## src/rtl/spi_tx_pkg.sv

```systemverilog
// Shared types for the SPI TX chip-select scheduler.
// FSM state encoding and index-width helper.
package spi_tx_pkg;

    typedef enum logic [1:0] {
        ARB = 2'd0,
        RUN = 2'd1,
        GAP = 2'd2
    } state_t;

    function automatic int idx_w(input int n);
        return (n > 1) ? $clog2(n) : 1;
    endfunction

endpackage

```

## src/rtl/spi_rr_pick.sv

```systemverilog
// Combinational round-robin picker: first set req bit at or
// above rr, wrapping modulo N_REQ.
module spi_rr_pick
    import spi_tx_pkg::*;
#(
    parameter int N_REQ = 4,
    parameter int SW    = idx_w(N_REQ)
) (
    input  logic [N_REQ-1:0] req,
    input  logic [SW-1:0]    rr,
    output logic             vld,
    output logic [SW-1:0]    idx
);

    logic [SW-1:0] j;

    // Scan from the farthest offset down so the nearest one wins.
    always_comb begin
        vld = 1'b0;
        idx = '0;
        j   = '0;
        for (int i = N_REQ - 1; i >= 0; i--) begin
            j = SW'((int'(rr) + i) % N_REQ);
            if (req[j]) begin
                vld = 1'b1;
                idx = j;
            end
        end
    end

endmodule

```

## src/rtl/spi_tx_sched.sv

```systemverilog
// Round-robin scheduler for a shared SPI TX CS sequencer.
// Optional RUN timeout: define SPI_TX_SCHED_TIMEOUT_EN.
module spi_tx_sched
    import spi_tx_pkg::*;
#(
    parameter int N_REQ  = 4,
    parameter int SPI0_2 = 32,
    parameter int GAP_W  = 8,
    parameter int TO_W   = 24
) (
    input  logic                    clk,
    input  logic                    rst,
    input  logic [N_REQ-1:0]        req,
    input  logic [N_REQ*SPI0_2-1:0] del_csn_cfg,
    input  logic [N_REQ*SPI0_2-1:0] del_csp_cfg,
    input  logic [GAP_W-1:0]        gap_cyc,
    input  logic                    csn_cmpt,
    output logic                    csn_en,
    output logic [SPI0_2-1:0]       del_csn,
    output logic [SPI0_2-1:0]       del_csp,
    output logic [N_REQ-1:0]        gnt,
    output logic [N_REQ-1:0]        done,
    output logic [idx_w(N_REQ)-1:0] sel,
`ifdef SPI_TX_SCHED_TIMEOUT_EN
    input  logic [TO_W-1:0]         timeout_cyc,
    output logic [N_REQ-1:0]        err,
`endif
    output logic                    busy
);

    localparam int SW = idx_w(N_REQ);

    state_t           state;
    logic [SW-1:0]    rr;
    logic [GAP_W-1:0] gap_cnt;
    logic [GAP_W-1:0] gap_ld;
    logic [SW-1:0]    rr_nxt;
    logic             pick_vld;
    logic [SW-1:0]    pick_idx;
    logic             fin_ok;
    logic             fin_to;

    spi_rr_pick #(
        .N_REQ (N_REQ),
        .SW    (SW)
    ) u_pick (
        .req (req),
        .rr  (rr),
        .vld (pick_vld),
        .idx (pick_idx)
    );

    // A zero gap still yields one low-enable cycle for the sequencer.
    assign gap_ld = (gap_cyc == '0) ? GAP_W'(1) : gap_cyc;
    assign rr_nxt = (sel == SW'(N_REQ - 1)) ? '0 : sel + SW'(1);
    assign busy   = (state != ARB);
    assign fin_ok = csn_cmpt;

`ifdef SPI_TX_SCHED_TIMEOUT_EN
    logic [TO_W-1:0] to_cnt;
    logic            to_hit;

    // Fires on the edge that closes the timeout_cyc-th RUN cycle.
    assign to_hit = ({1'b0, to_cnt} + (TO_W+1)'(1)) == {1'b0, timeout_cyc};
    assign fin_to = !csn_cmpt && (timeout_cyc != '0) && to_hit;
`else
    assign fin_to = 1'b0;
`endif

    always_ff @(posedge clk) begin
        if (rst) begin
            state   <= ARB;
            rr      <= '0;
            sel     <= '0;
            gnt     <= '0;
            done    <= '0;
            csn_en  <= 1'b0;
            del_csn <= '0;
            del_csp <= '0;
            gap_cnt <= '0;
`ifdef SPI_TX_SCHED_TIMEOUT_EN
            err     <= '0;
            to_cnt  <= '0;
`endif
        end else begin
            done <= '0;
`ifdef SPI_TX_SCHED_TIMEOUT_EN
            err  <= '0;
`endif
            case (state)
                ARB: begin
                    if (pick_vld) begin
                        sel     <= pick_idx;
                        gnt     <= N_REQ'(1) << pick_idx;
                        del_csn <= del_csn_cfg[int'(pick_idx)*SPI0_2 +: SPI0_2];
                        del_csp <= del_csp_cfg[int'(pick_idx)*SPI0_2 +: SPI0_2];
                        csn_en  <= 1'b1;
                        state   <= RUN;
`ifdef SPI_TX_SCHED_TIMEOUT_EN
                        to_cnt  <= '0;
`endif
                    end
                end
                RUN: begin
                    if (fin_ok || fin_to) begin
                        csn_en  <= 1'b0;
                        gnt     <= '0;
                        rr      <= rr_nxt;
                        gap_cnt <= gap_ld;
                        state   <= GAP;
                        if (fin_ok) begin
                            done[sel] <= 1'b1;
                        end
`ifdef SPI_TX_SCHED_TIMEOUT_EN
                        else begin
                            err[sel] <= 1'b1;
                        end
`endif
                    end
`ifdef SPI_TX_SCHED_TIMEOUT_EN
                    else begin
                        to_cnt <= to_cnt + TO_W'(1);
                    end
`endif
                end
                GAP: begin
                    if (gap_cnt <= GAP_W'(1)) begin
                        state <= ARB;
                    end else begin
                        gap_cnt <= gap_cnt - GAP_W'(1);
                    end
                end
                default: state <= ARB;
            endcase
        end
    end

endmodule

```

## config.mk

```make
export PLATFORM = ihp-sg13g2
export DESIGN_NAME = spi_tx_sched
export DESIGN_NICKNAME = d
export VERILOG_FILES = /design/src/rtl/spi_tx_pkg.sv /design/src/rtl/spi_rr_pick.sv /design/src/rtl/spi_tx_sched.sv
export SDC_FILE = /design/constraint.sdc
export NUM_CORES = 1
export LEC_CHECK = 0
export BUFFER_PORTS_ARGS = -buffer_cell sg13g2_buf_2
export CORE_MARGIN = 17
export CORE_UTILIZATION = 45
export DETAILED_ROUTE_END_ITERATION = 6
export PLACE_DENSITY = 0.81
export SLEW_MARGIN = 15
export SYNTH_ARGS = -nofsm -noshare
export SYNTH_HDL_FRONTEND = slang
export SYNTH_SLANG_ARGS = --single-unit
```

## constraint.sdc

```tcl
create_clock -name clk -period 1.8 [get_ports clk]
set_clock_uncertainty 0.1 [all_clocks]
set_input_delay 0.36 -clock clk [delete_from_list [all_inputs] [get_ports clk]]
set_output_delay 0.36 -clock clk [all_outputs]
set_load 0.005 [all_outputs]
```

==> results.md, run 1 <==
- Initial antenna violation count: 0
- First-pass GRT wire length: between 60 and 70 mm
- DR WL/cell: between 20 and 25 um
- Max IR drop VDD: just over 8 mV
- Crit path capture type: flip-flop
- Postcts setup bufs: 0
- # DRC: 0
- Lkg Pwr: between 900 and 1000 nW
- H-tree depth: 4
- Worst slew pin tran: around 0.3 ns
- Crit-path slowest cell: dfrbpq_1
- Initial Utilization: a little under half
- Register bit count reported by yosys: 87
- Clk slew on worst S/H paths: approximately 0.03 ns
- Pwr dens: 355 nW/um^2
- Drt initial violations: ~600
- Commonest non-fill, non-tap cell in the layout: buf_2
- RSZ-0062 raised after global routing: false
- Routed vias: roughly 9300
- Die height: approximately 210 um
- Period utilisation layout: 85.3%
- Synth warn: 1
- Max-fanout violation count: 1
- Startpoint types: flip-flop
- Crit path max fanout: 8
- Die Area: 45700 sq um
- Antenna Nets Post-Route: 0
- Layout cell share with drive strength beyond 1: 29.6%
- Cts hold-fix bufs: 0
- Mapped Cells: 1165
- Number of global-route vias before repair: just over 9000
- Post-layout min period: approximately 1.5 ns
- Core Area: around 32000 sq um
- Post-CTS sizing: 0
- Avg Inst Size Synth: between 10 and 15 sq um
- I/O Buffers: about 350
- RD Place Congestion: 0.607
- Final core utilization: about three fifths
- Setup TNS: 0 ns
- Dpl hpwl: 35.2 mm
- Max-cap viol count: 0
- Highest cell delay on the worst timing path: 0.22 ns
- Worst hold path type: in -> reg
- Wirelength, routed: between 40 and 50 mm
- CTS tree: built
- Final-stage net count: 1942
- Synth-to-layout area growth: 28.9%
- Fill cells: roughly 1900
- Clock buffer depth: 2
- Relative slew slack: about nine tenths
- Remaining global-route overflow: 0
- TritonCTS Buffers: 17
- DRT Pass-1 Iters: 4
- Req. time, crit path: 1.87 ns
- TritonCTS Sinks: 87
- Io pins: about 350
- Status: finished, violations left
- Most frequent cells in the layout: buf_2 (375), o21ai_1 (268), inv_1 (207)
- Post-Syn Area: 14500 sq um
- Clock root cell: buf_8
- Synth cell types: 32
- Final worst slack: ~0.26 ns
- Die width: ~210 um
- Later-pin clock latency in the skew report: ~0.3 ns
- Worst path cell trace: buf_1, inv_1, a221oi_1, buf_8, buf_8, buf_1, nor3_1, o21ai_1, o21ai_1
- Total GRT Usage: between 10% and 20%
- Setup CP Type: reg -> reg
- WP data arrival: 1.61 ns
- Well-tap cell count: 0
- Post-Layout Inst Area: 18700 sq um
- Num rows: 47
- Post-place setup slack: between 0.1 and 0.15 ns
- Largest net degree at the start of global routing: 17
- Fin. Hold Viols: 0
- DR vias/cell: about 5.6
- Violated checks: max-fanout violations
- Slew Viols, Final: 0
- Area after DPL: around 18000 sq um
- Peak Freq: approximately 0.65 GHz
- Seq/Total Area, Yosys: between 20 and 30%
- # diodes: 0
- Final setup violation count: 0
registers in the layout (all words and copies together), names as in the netlist:
signal and count:
del_csp 32, sel 2, gnt 4, rr 2
del_csn 32, csn_en 1, done 4, state 2
gap_cnt 8
power by group:
part	internal, mW	switching (mW)
logic	0.692	0.908
registers	2.96	0.101
clock network	1.34	0.644
stage by stage:
step / total power, mW / cells / hold WS [ns]
finish: 6.65 / 1678 / 0.168
global route: 6.96 / 1678 / 0.146
CTS: 6.68 / 1678 / 0.148
global placement: 4.63 / 1652 / 0.191
floorplan: 4.09 / 1251 / 0.186
detailed placement: 4.67 / 1652 / 0.205
kinds of logic after synthesis:
kind of cell	synth area share, %
AO/OA/AOI/OAI	33.9
XOR/XNOR	0.0998
buffers and inverters	20.3
flip-flops	29.3
other	0.0499
AND/OR/NAND/NOR	16.3
synth_stat cells (all sizes together):
master  number  area, sq um
and3         4         50.8
nor2        18          138
inv        198         1080
or2          6         54.4
buf        117         1880
dfrbpq      87         4260
nor2b        3         30.8
nand3        8         72.6
nand2b       9         81.6
nand4        1         10.9
and4         1         16.3
xnor2        1         14.5
or4          3         43.5
o21ai      268         2430
a21o         4         50.8
nand2       72          523
or3          3         38.1
a21oi      214         2370
nor4         7         98.0
a221oi       4         58.1
tiehi        1         7.26
nor3        69          626
and2        65          590
a22oi        2         21.7
worst paths after layout:
path / start / to / slack, ns / cells past startpoint
worst min register to register: csn_en / csn_en / 0.21 / 2
worst max-delay path: rr[1] / del_csn[8] / 0.26 / 9
worst min-delay path: del_csp_cfg[17] / del_csp[17] / 0.17 / 3
worst max register to register: rr[1] / del_csn[8] / 0.26 / 9
routing by layer:
metal / track usage (%) / vias up / wire [um]
Metal1: - / 4828 / -
Metal2: 29.2 / 4168 / 21300
Metal3: 18.5 / 325 / 17800
Metal4: 0.686 / 2 / 2280
Metal5: 0 / - / 4
critical path, delay by kind of cell (launching register included):
kind                   cells  cell delay [ns]
AO/OA/AOI/OAI              3             0.37
buffers and inverters      5             0.64
flip-flops                 1             0.22
AND/OR/NAND/NOR            1             0.08
layout make-up:
cell class	count	area, sq um	area share, %
multi-input combinational	762	7320	39.0
timing repair buffer	518	4660	24.8
sequential	87	4260	22.7
inverter	198	1080	5.75
clock buffer	17	749	4.00
tie	87	631	3.37
clock inverter	9	49.0	0.261
No activity file was read; power rests on OpenSTA's default activity.
==> run 2: changes to the inputs <==
clock period = 1.45 ns   (was 1.8 ns; I/O delays follow)
==> run 2 against run 1 <==
Compared with the run above: the run still ends with max-fanout violations unresolved; sequential share of layout area is 1.0 points lower; worst setup slack worse by 0.17 ns; die area stayed put; sequential power is 24% higher; maximum frequency is 13% higher; register-to-register slack worse by 0.17 ns.
==> results.md, run 2 (synthesized netlist as in run 1, its figures left out) <==
- Status: finished, violations left
- Violated checks: max-fanout violations
- Final core utilization: 61.7% (+2.8 points)
- Io pins: 347 (unchanged)
- Fin. Hold Viols: 0 (unchanged)
- Crit. Startpoint: rr[1]
- Max-fanout violation count: 1 (unchanged)
- Wirelength, routed: 43.6 mm (+5.3%)
- Total GRT Usage: 12.4% (+0.63 points)
- Num rows: 47 (unchanged)
- Final setup violation count: 0 (unchanged)
- WP data arrival: 1.43 ns (-0.18 ns)
- Crit-path slowest cell: dfrbpq_2
- Antenna Nets Post-Route: 0 (unchanged)
- Worst path cell trace: nor2b_1, o21ai_1, buf_8, buf_8, buf_1, nor3_1, o21ai_1, o21ai_1
- Synth-to-layout area growth: 35.0%
- # DRC: 0 (unchanged)
- Reg2Reg Depth: 8 (-1)
- Crit path max fanout: 8 (unchanged)
- Pwr dens: 432 nW/um^2 (+22%)
- Die Area: 45700 sq um (unchanged)
- First-pass GRT wire length: 65.3 mm (+5.3%)
- Crit path buf inv count: 3 (-2)
- DR WL/cell: 25.6 um (+3.7%)
- Setup crit end: del_csp[7]
- H-tree depth: 4 (unchanged)
- Clock buffer depth: 2 (unchanged)
- CP delay by family, top: simple AND/OR/NAND/NOR gates
- Startpoint types: flip-flop
- Commonest non-fill, non-tap cell in the layout: buf_2
- Relative slew slack: 90.6% (+2.5 points)
- Peak Freq: 0.737 GHz (+13%)
- Worst hold path type: in -> reg
- Clk slew on worst S/H paths: 0.03 ns (about the same)
- Most frequent cells in the layout: buf_2 (379), o21ai_1 (268), inv_1 (207)
- Slew Viols, Final: 0 (unchanged)
- Worst slew pin tran: 0.236 ns (-0.0639 ns)
- Final Hold Slack: 0.0931 ns (-0.0750 ns)
- DR vias/cell: 5.62 (+1.2%)
- Max IR drop VDD: 12.2 mV (+47%)
- TritonCTS Buffers: 17 (unchanged)
- Core Area: 31800 sq um (unchanged)
- Well-tap cell count: 0 (unchanged)
- Worst R2R End: del_csp[7]
- CTS tree: built
- DRT Pass-1 Iters: 5 (+1)
- I/O Buffers: 346 (unchanged)
- Layout cell share with drive strength beyond 1: 32.3% (+2.7 points)
- Metal4 Wirelength: 2.21 mm (-3.0%)
- R2r setup slk: 0.09 ns (-0.17 ns)
- Clock root cell: buf_8
- Regs by FF count: del_csn: 32 flops, del_csp: 32 flops, gap_cnt: 8 flops
- Crit path capture type: flip-flop
- CP Depth: 8 (-1)
- Highest cell delay on the worst timing path: 0.23 ns (about the same)
- Initial Utilization: 45.7% (unchanged)
- Dpl hpwl: 36.6 mm (+3.9%)
- Largest net degree at the start of global routing: 17 (unchanged)
- # diodes: 0 (unchanged)
- Drt initial violations: 610 (-1.1%)
- Cell mode on critical path: o21ai_1
- Metal2 wire length: 22.9 mm (+7.3%)
- Max-cap viol count: 0 (unchanged)
- Number of global-route vias before repair: 9513 (+3.0%)
- Die height: 214 um (unchanged)
- Die width: 214 um (unchanged)
- Setup CP Type: reg -> reg
- Period utilisation layout: 93.6% (+8.3 points)
- Post-layout min period: 1.36 ns (-0.179 ns)
- Req. time, crit path: 1.52 ns (-0.35 ns)
- Wire length on Metal3: 18.5 mm (+3.9%)
- Later-pin clock latency in the skew report: 0.30 ns (about the same)
- Final-stage net count: 1968 (+1.3%)
- TritonCTS Sinks: 87 (unchanged)
- RD Place Congestion: 0.617 (+1.7%)
- Hold Crit Depth: 3 (unchanged)
- Lkg Pwr: 885 nW (-3.8%)
- Initial antenna violation count: 0 (unchanged)
- Remaining global-route overflow: 0 (unchanged)
- Routed vias: 9583 (+2.8%)
- Critical R2R Launch: rr[1]
- RSZ-0062 raised after global routing: true
==> run 2: cell count changes in the layout (fill, tap and decap cells not counted), moves of 2 or more <==
cell / previous run / this run
dfrbpq_2: 0 / 2
dfrbpq_1: 87 / 85
buf_8: 8 / 38
buf_16: 16 / 19
buf_2: 375 / 379
buf_1: 122 / 100
buf_4: 14 / 25
==> run 2: worst register-to-register path, stage by stage, from the launching register on <==
cell      delay (ns)
dfrbpq_2        0.23
nor2b_1         0.16
o21ai_1         0.11
buf_8           0.11
buf_8           0.09
buf_1           0.08
nor3_1          0.18
o21ai_1         0.12
o21ai_1         0.05
==> run 2: power by group <==
part	switching (mW)	internal, mW	total, mW
Combinational	1.18	1.03	2.20
Clock	0.820	1.67	2.49
Sequential	0.123	3.67	3.79
==> run 2: how the worst min path moves through the flow <==
stage | from | to | slack (ns)
after global routing | del_csn_cfg[25] | del_csn[25] | 0.07
after global placement | gnt[0] | gnt[0] | 0.20
after floorplan | gap_cnt[7] | gap_cnt[7] | 0.19
after CTS | del_csp_cfg[4] | del_csp[4] | 0.07
after detailed placement | gnt[0] | gnt[0] | 0.20
final | del_csn_cfg[19] | del_csn[19] | 0.09
==> run 2: metrics by stage <==
| stage | total power [mW] | worst slack (ns) | cells | TNS (ns) | instance area (sq um) |
|---|---|---|---|---|---|
| after global routing | 8.86 | -0.00271 | 1704 | -0.00271 | 19600 |
| after CTS | 8.51 | 0.0181 | 1701 | 0 | 19600 |
| after floorplan | 5.08 | 0.161 | 1251 | 0 | 15200 |
| after global placement | 5.93 | -0.0268 | 1675 | -0.280 | 18800 |
| after detailed placement | 5.99 | -0.0498 | 1675 | -0.643 | 18800 |
| final | 8.49 | 0.0925 | 1704 | 0 | 19600 |
==> run 2: routing by layer <==
metal / track usage [%] / part of all wire (%)
Metal5: 0 / 0.083
Metal4: 0.348 / 5.1
Metal3: 19.0 / 42
Metal2: 31.7 / 52
==> run 2: final cells by class <==
cell class	count	area (sq um)
clock inverters	9	49.0
flip-flops and latches	87	4270
fillers	1830	12200
tie cells	87	631
clock buffers	17	749
multi-input cells	762	7330
repair buffers	544	5540
inverters	198	1080
==> run 2: what timing repair did <==
item | in CTS | in global routing
setup endpoints to repair | 1 | 60
setup buffers | 0 | 3
hold buffers | 0 | 0
pin swaps | 1 | 3
gates resized for setup | 1 | 10
==> run 3: changes to the inputs <==
==> constraint.sdc (replaced) <==
create_clock -name clk -period 1.45 [get_ports clk]
set_clock_uncertainty 0.1 [all_clocks]
set_input_delay 0.0725 -clock clk [delete_from_list [all_inputs] [get_ports clk]]
set_output_delay 0.0725 -clock clk [all_outputs]
set_load 0.005 [all_outputs]
==> run 3 against run 2 <==
Compared with the run above: the run still ends with max-fanout violations unresolved; combinational power increased by 13%; core utilization increased by 8.4 points; maximum frequency decreased by 6.0%; non-clock buffer count increased by 179; total power increased by 3.5%; sequential power about the same; register-to-register slack got worse by 0.09 ns; die area unchanged; design area increased by 14%; critical path type unchanged.
==> results.md, run 3 (synthesized netlist as in run 1, its figures left out) <==
- Final-stage net count: 2147 (+9.1%)
- Dpl hpwl: 35.7 mm (-2.2%)
- Final worst slack: 0.00607 ns (-0.0864 ns)
- GR Metal2 Demand/Resource: 38.6% (+6.9 points)
- DRT Pass-1 Iters: 5 (unchanged)
- Inst Count DP: 1650 (-1.5%)
- Comb pwr share: 28.2% (+2.3 points)
- Final core utilization: 70.1% (+8.4 points)
- Initial Utilization: 45.7% (unchanged)
- RD Place Congestion: 0.611 (-0.94%)
- Clock buffer depth: 2 (unchanged)
- Io pins: 347 (unchanged)
- Die width: 214 um (unchanged)
- Peak Freq: 0.693 GHz (-6.0%)
- DR WL/cell: 28.6 um (+12%)
- Internal power: 6.53 mW (+2.6%)
- Total GRT Usage: 15.3% (+2.9 points)
- Clock power frac: 28.5% (-0.9 points)
- Post-place setup slack: -0.179 ns (-0.129 ns)
- # diodes: 0 (unchanged)
- Fin. Hold Viols: 0 (unchanged)
- TritonCTS Buffers: 17 (unchanged)
- Clk slew on worst S/H paths: 0.03 ns (about the same)
- Wirelength, routed: 53.9 mm (+24%)
- Setup CP Type: reg -> reg
- Metal3 global-route usage: 20.2% (+1.2 points)
- DR vias/cell: 6.04 (+7.3%)
- Period utilisation layout: 99.6% (+6.0 points)
- Lkg Pwr: 819 nW (-7.5%)
- Area after DPL: 18000 sq um (-4.0%)
- Core Area: 31800 sq um (unchanged)
- CTS tree: built
- Initial antenna violation count: 0 (unchanged)
- Crit path capture type: flip-flop
- Crit path max fanout: 8 (unchanged)
- First-pass GRT wire length: 78.2 mm (+20%)
- Post-Layout Inst Area: 22300 sq um (+14%)
- Most frequent cells in the layout: buf_2 (395), o21ai_1 (268), inv_1 (207)
- Largest net degree at the start of global routing: 17 (unchanged)
- Final setup violation count: 0 (unchanged)
- Num rows: 47 (unchanged)
- Die Area: 45700 sq um (unchanged)
- Startpoint types: flip-flop
- Slew Viols, Final: 0 (unchanged)
- Max-cap viol count: 0 (unchanged)
- Pwr dens: 394 nW/um^2 (-8.8%)
- Routed vias: 11400 (+19%)
- I/O Buffers: 346 (unchanged)
- Commonest non-fill, non-tap cell in the layout: buf_2
- Worst hold path type: in -> reg
- Max-fanout violation count: 1 (unchanged)
- Regs by FF count: del_csn: 32 flops, del_csp: 32 flops, gap_cnt: 8 flops
- Layout cell share with drive strength beyond 1: 28.5% (-3.8 points)
- Relative slew slack: 90.9% (+0.33 points)
- Flop pwr share: 43.3% (-1.4 points)
- Remaining global-route overflow: 0 (unchanged)
- Clock root cell: buf_8
- Worst slew pin tran: 0.228 ns (-0.00819 ns)
- Status: finished, violations left
- Later-pin clock latency in the skew report: 0.30 ns (about the same)
- Violated checks: max-fanout violations
- Top Usage Layer GRT: Metal2
- Well-tap cell count: 0 (unchanged)
- Req. time, crit path: 1.49 ns (-0.03 ns)
- Post-layout min period: 1.44 ns (+0.0864 ns)
- Antenna Nets Post-Route: 0 (unchanged)
- Final Non-Filler Cells: 1883 (+11%)
- Sw Ratio: 25.6% (+0.65 points)
- Number of global-route vias before repair: 10700 (+13%)
- Metal4 Track Usage GR: 4.97% (+4.6 points)
- Die height: 214 um (unchanged)
- WP data arrival: 1.49 ns (+0.06 ns)
- Final Hold Slack: 0.0111 ns (-0.0820 ns)
- Drt initial violations: 957 (+57%)
- Max IR drop VDD: 14.0 mV (+15%)
- # DRC: 0 (unchanged)
- TritonCTS Sinks: 87 (unchanged)
- Synth-to-layout area growth: 53.3%
- RSZ-0062 raised after global routing: true
- Net Sw Power: 2.25 mW (+6.2%)
- Fill cells: 1433 (-22%)
- H-tree depth: 4 (unchanged)
-- run 3: changes by cell type in the layout (fill, tap and decap cells not counted), moves of 2 or more --
cell,previous run,this run
buf_16,19,16
buf_4,25,9
nor3_1,68,65
a21oi_2,79,81
a21oi_1,135,133
nor3_2,1,4
buf_2,379,395
dlygate4sd3_1,0,200
buf_8,38,20
-- run 3: final cells by class --
class                           count  area (sq um)  share of cell area [%]
Inverter                          198          1080                    4.83
Timing Repair Buffer              723          8150                    36.6
Tie cell                           87           631                    2.83
Clock buffer                       17           749                    3.36
Clock inverter                      9          49.0                   0.220
Multi-Input combinational cell    762          7370                    33.1
Sequential cell                    87          4270                    19.1
-- run 3: layer usage --
metal | share of wire (%) | up-vias | wire [um]
Metal1 | - | 5241 | -
Metal3 | 37 | 956 | 19800
Metal4 | 16 | 10 | 8760
Metal2 | 47 | 5158 | 25200
Metal5 | 0.084 | - | 45
-- run 3: final timing paths --
| kind | start | end | slack [ns] | depth (start not counted) |
|---|---|---|---|---|
| min reg2reg | gnt[0] | gnt[0] | 0.21 | 2 |
| max | rr[0] | del_csn[25] | 0.006 | 9 |
| min | del_csp_cfg[71] | del_csp[7] | 0.01 | 5 |
| max reg2reg | rr[0] | del_csn[25] | 0.006 | 9 |
-- run 3: power groups by stage --
stage | combinational, mW | sequential [mW] | clock (mW)
after floorplan | 1.29 | 3.79 | 0
after global placement | 1.95 | 3.81 | 0
after detailed placement | 2.00 | 3.82 | 0
after CTS | 2.34 | 3.80 | 2.54
after global routing | 2.67 | 3.83 | 2.63
final | 2.48 | 3.80 | 2.50
-- run 3: through the flow --
stage          power, mW  setup TNS (ns)
2_1_floorplan       5.08               0
3_3_place_gp        5.77           -4.22
3_5_place_dp        5.82           -5.80
4_1_cts             8.68               0
5_1_grt             9.12         -0.0273
6_report            8.78               0
-- run 3: critical path: stages (launching register included) --
cell	delay, ns
dfrbpq_2	0.23
nand2b_1	0.10
nand4_1	0.13
buf_4	0.12
buf_1	0.08
buf_2	0.11
buf_4	0.12
a21oi_1	0.11
a21oi_2	0.04
o21ai_1	0.16
-- run 3: timing repair --
| item | in CTS | in global routing |
|---|---|---|
| hold endpoints to repair | 72 | 1 |
| gates resized for setup | 3 | 29 |
| setup buffers | 4 | 3 |
| pin swaps | 2 | 3 |
| endpoints found under the setup margin | 60 | 63 |
| hold buffers | 199 | 1 |
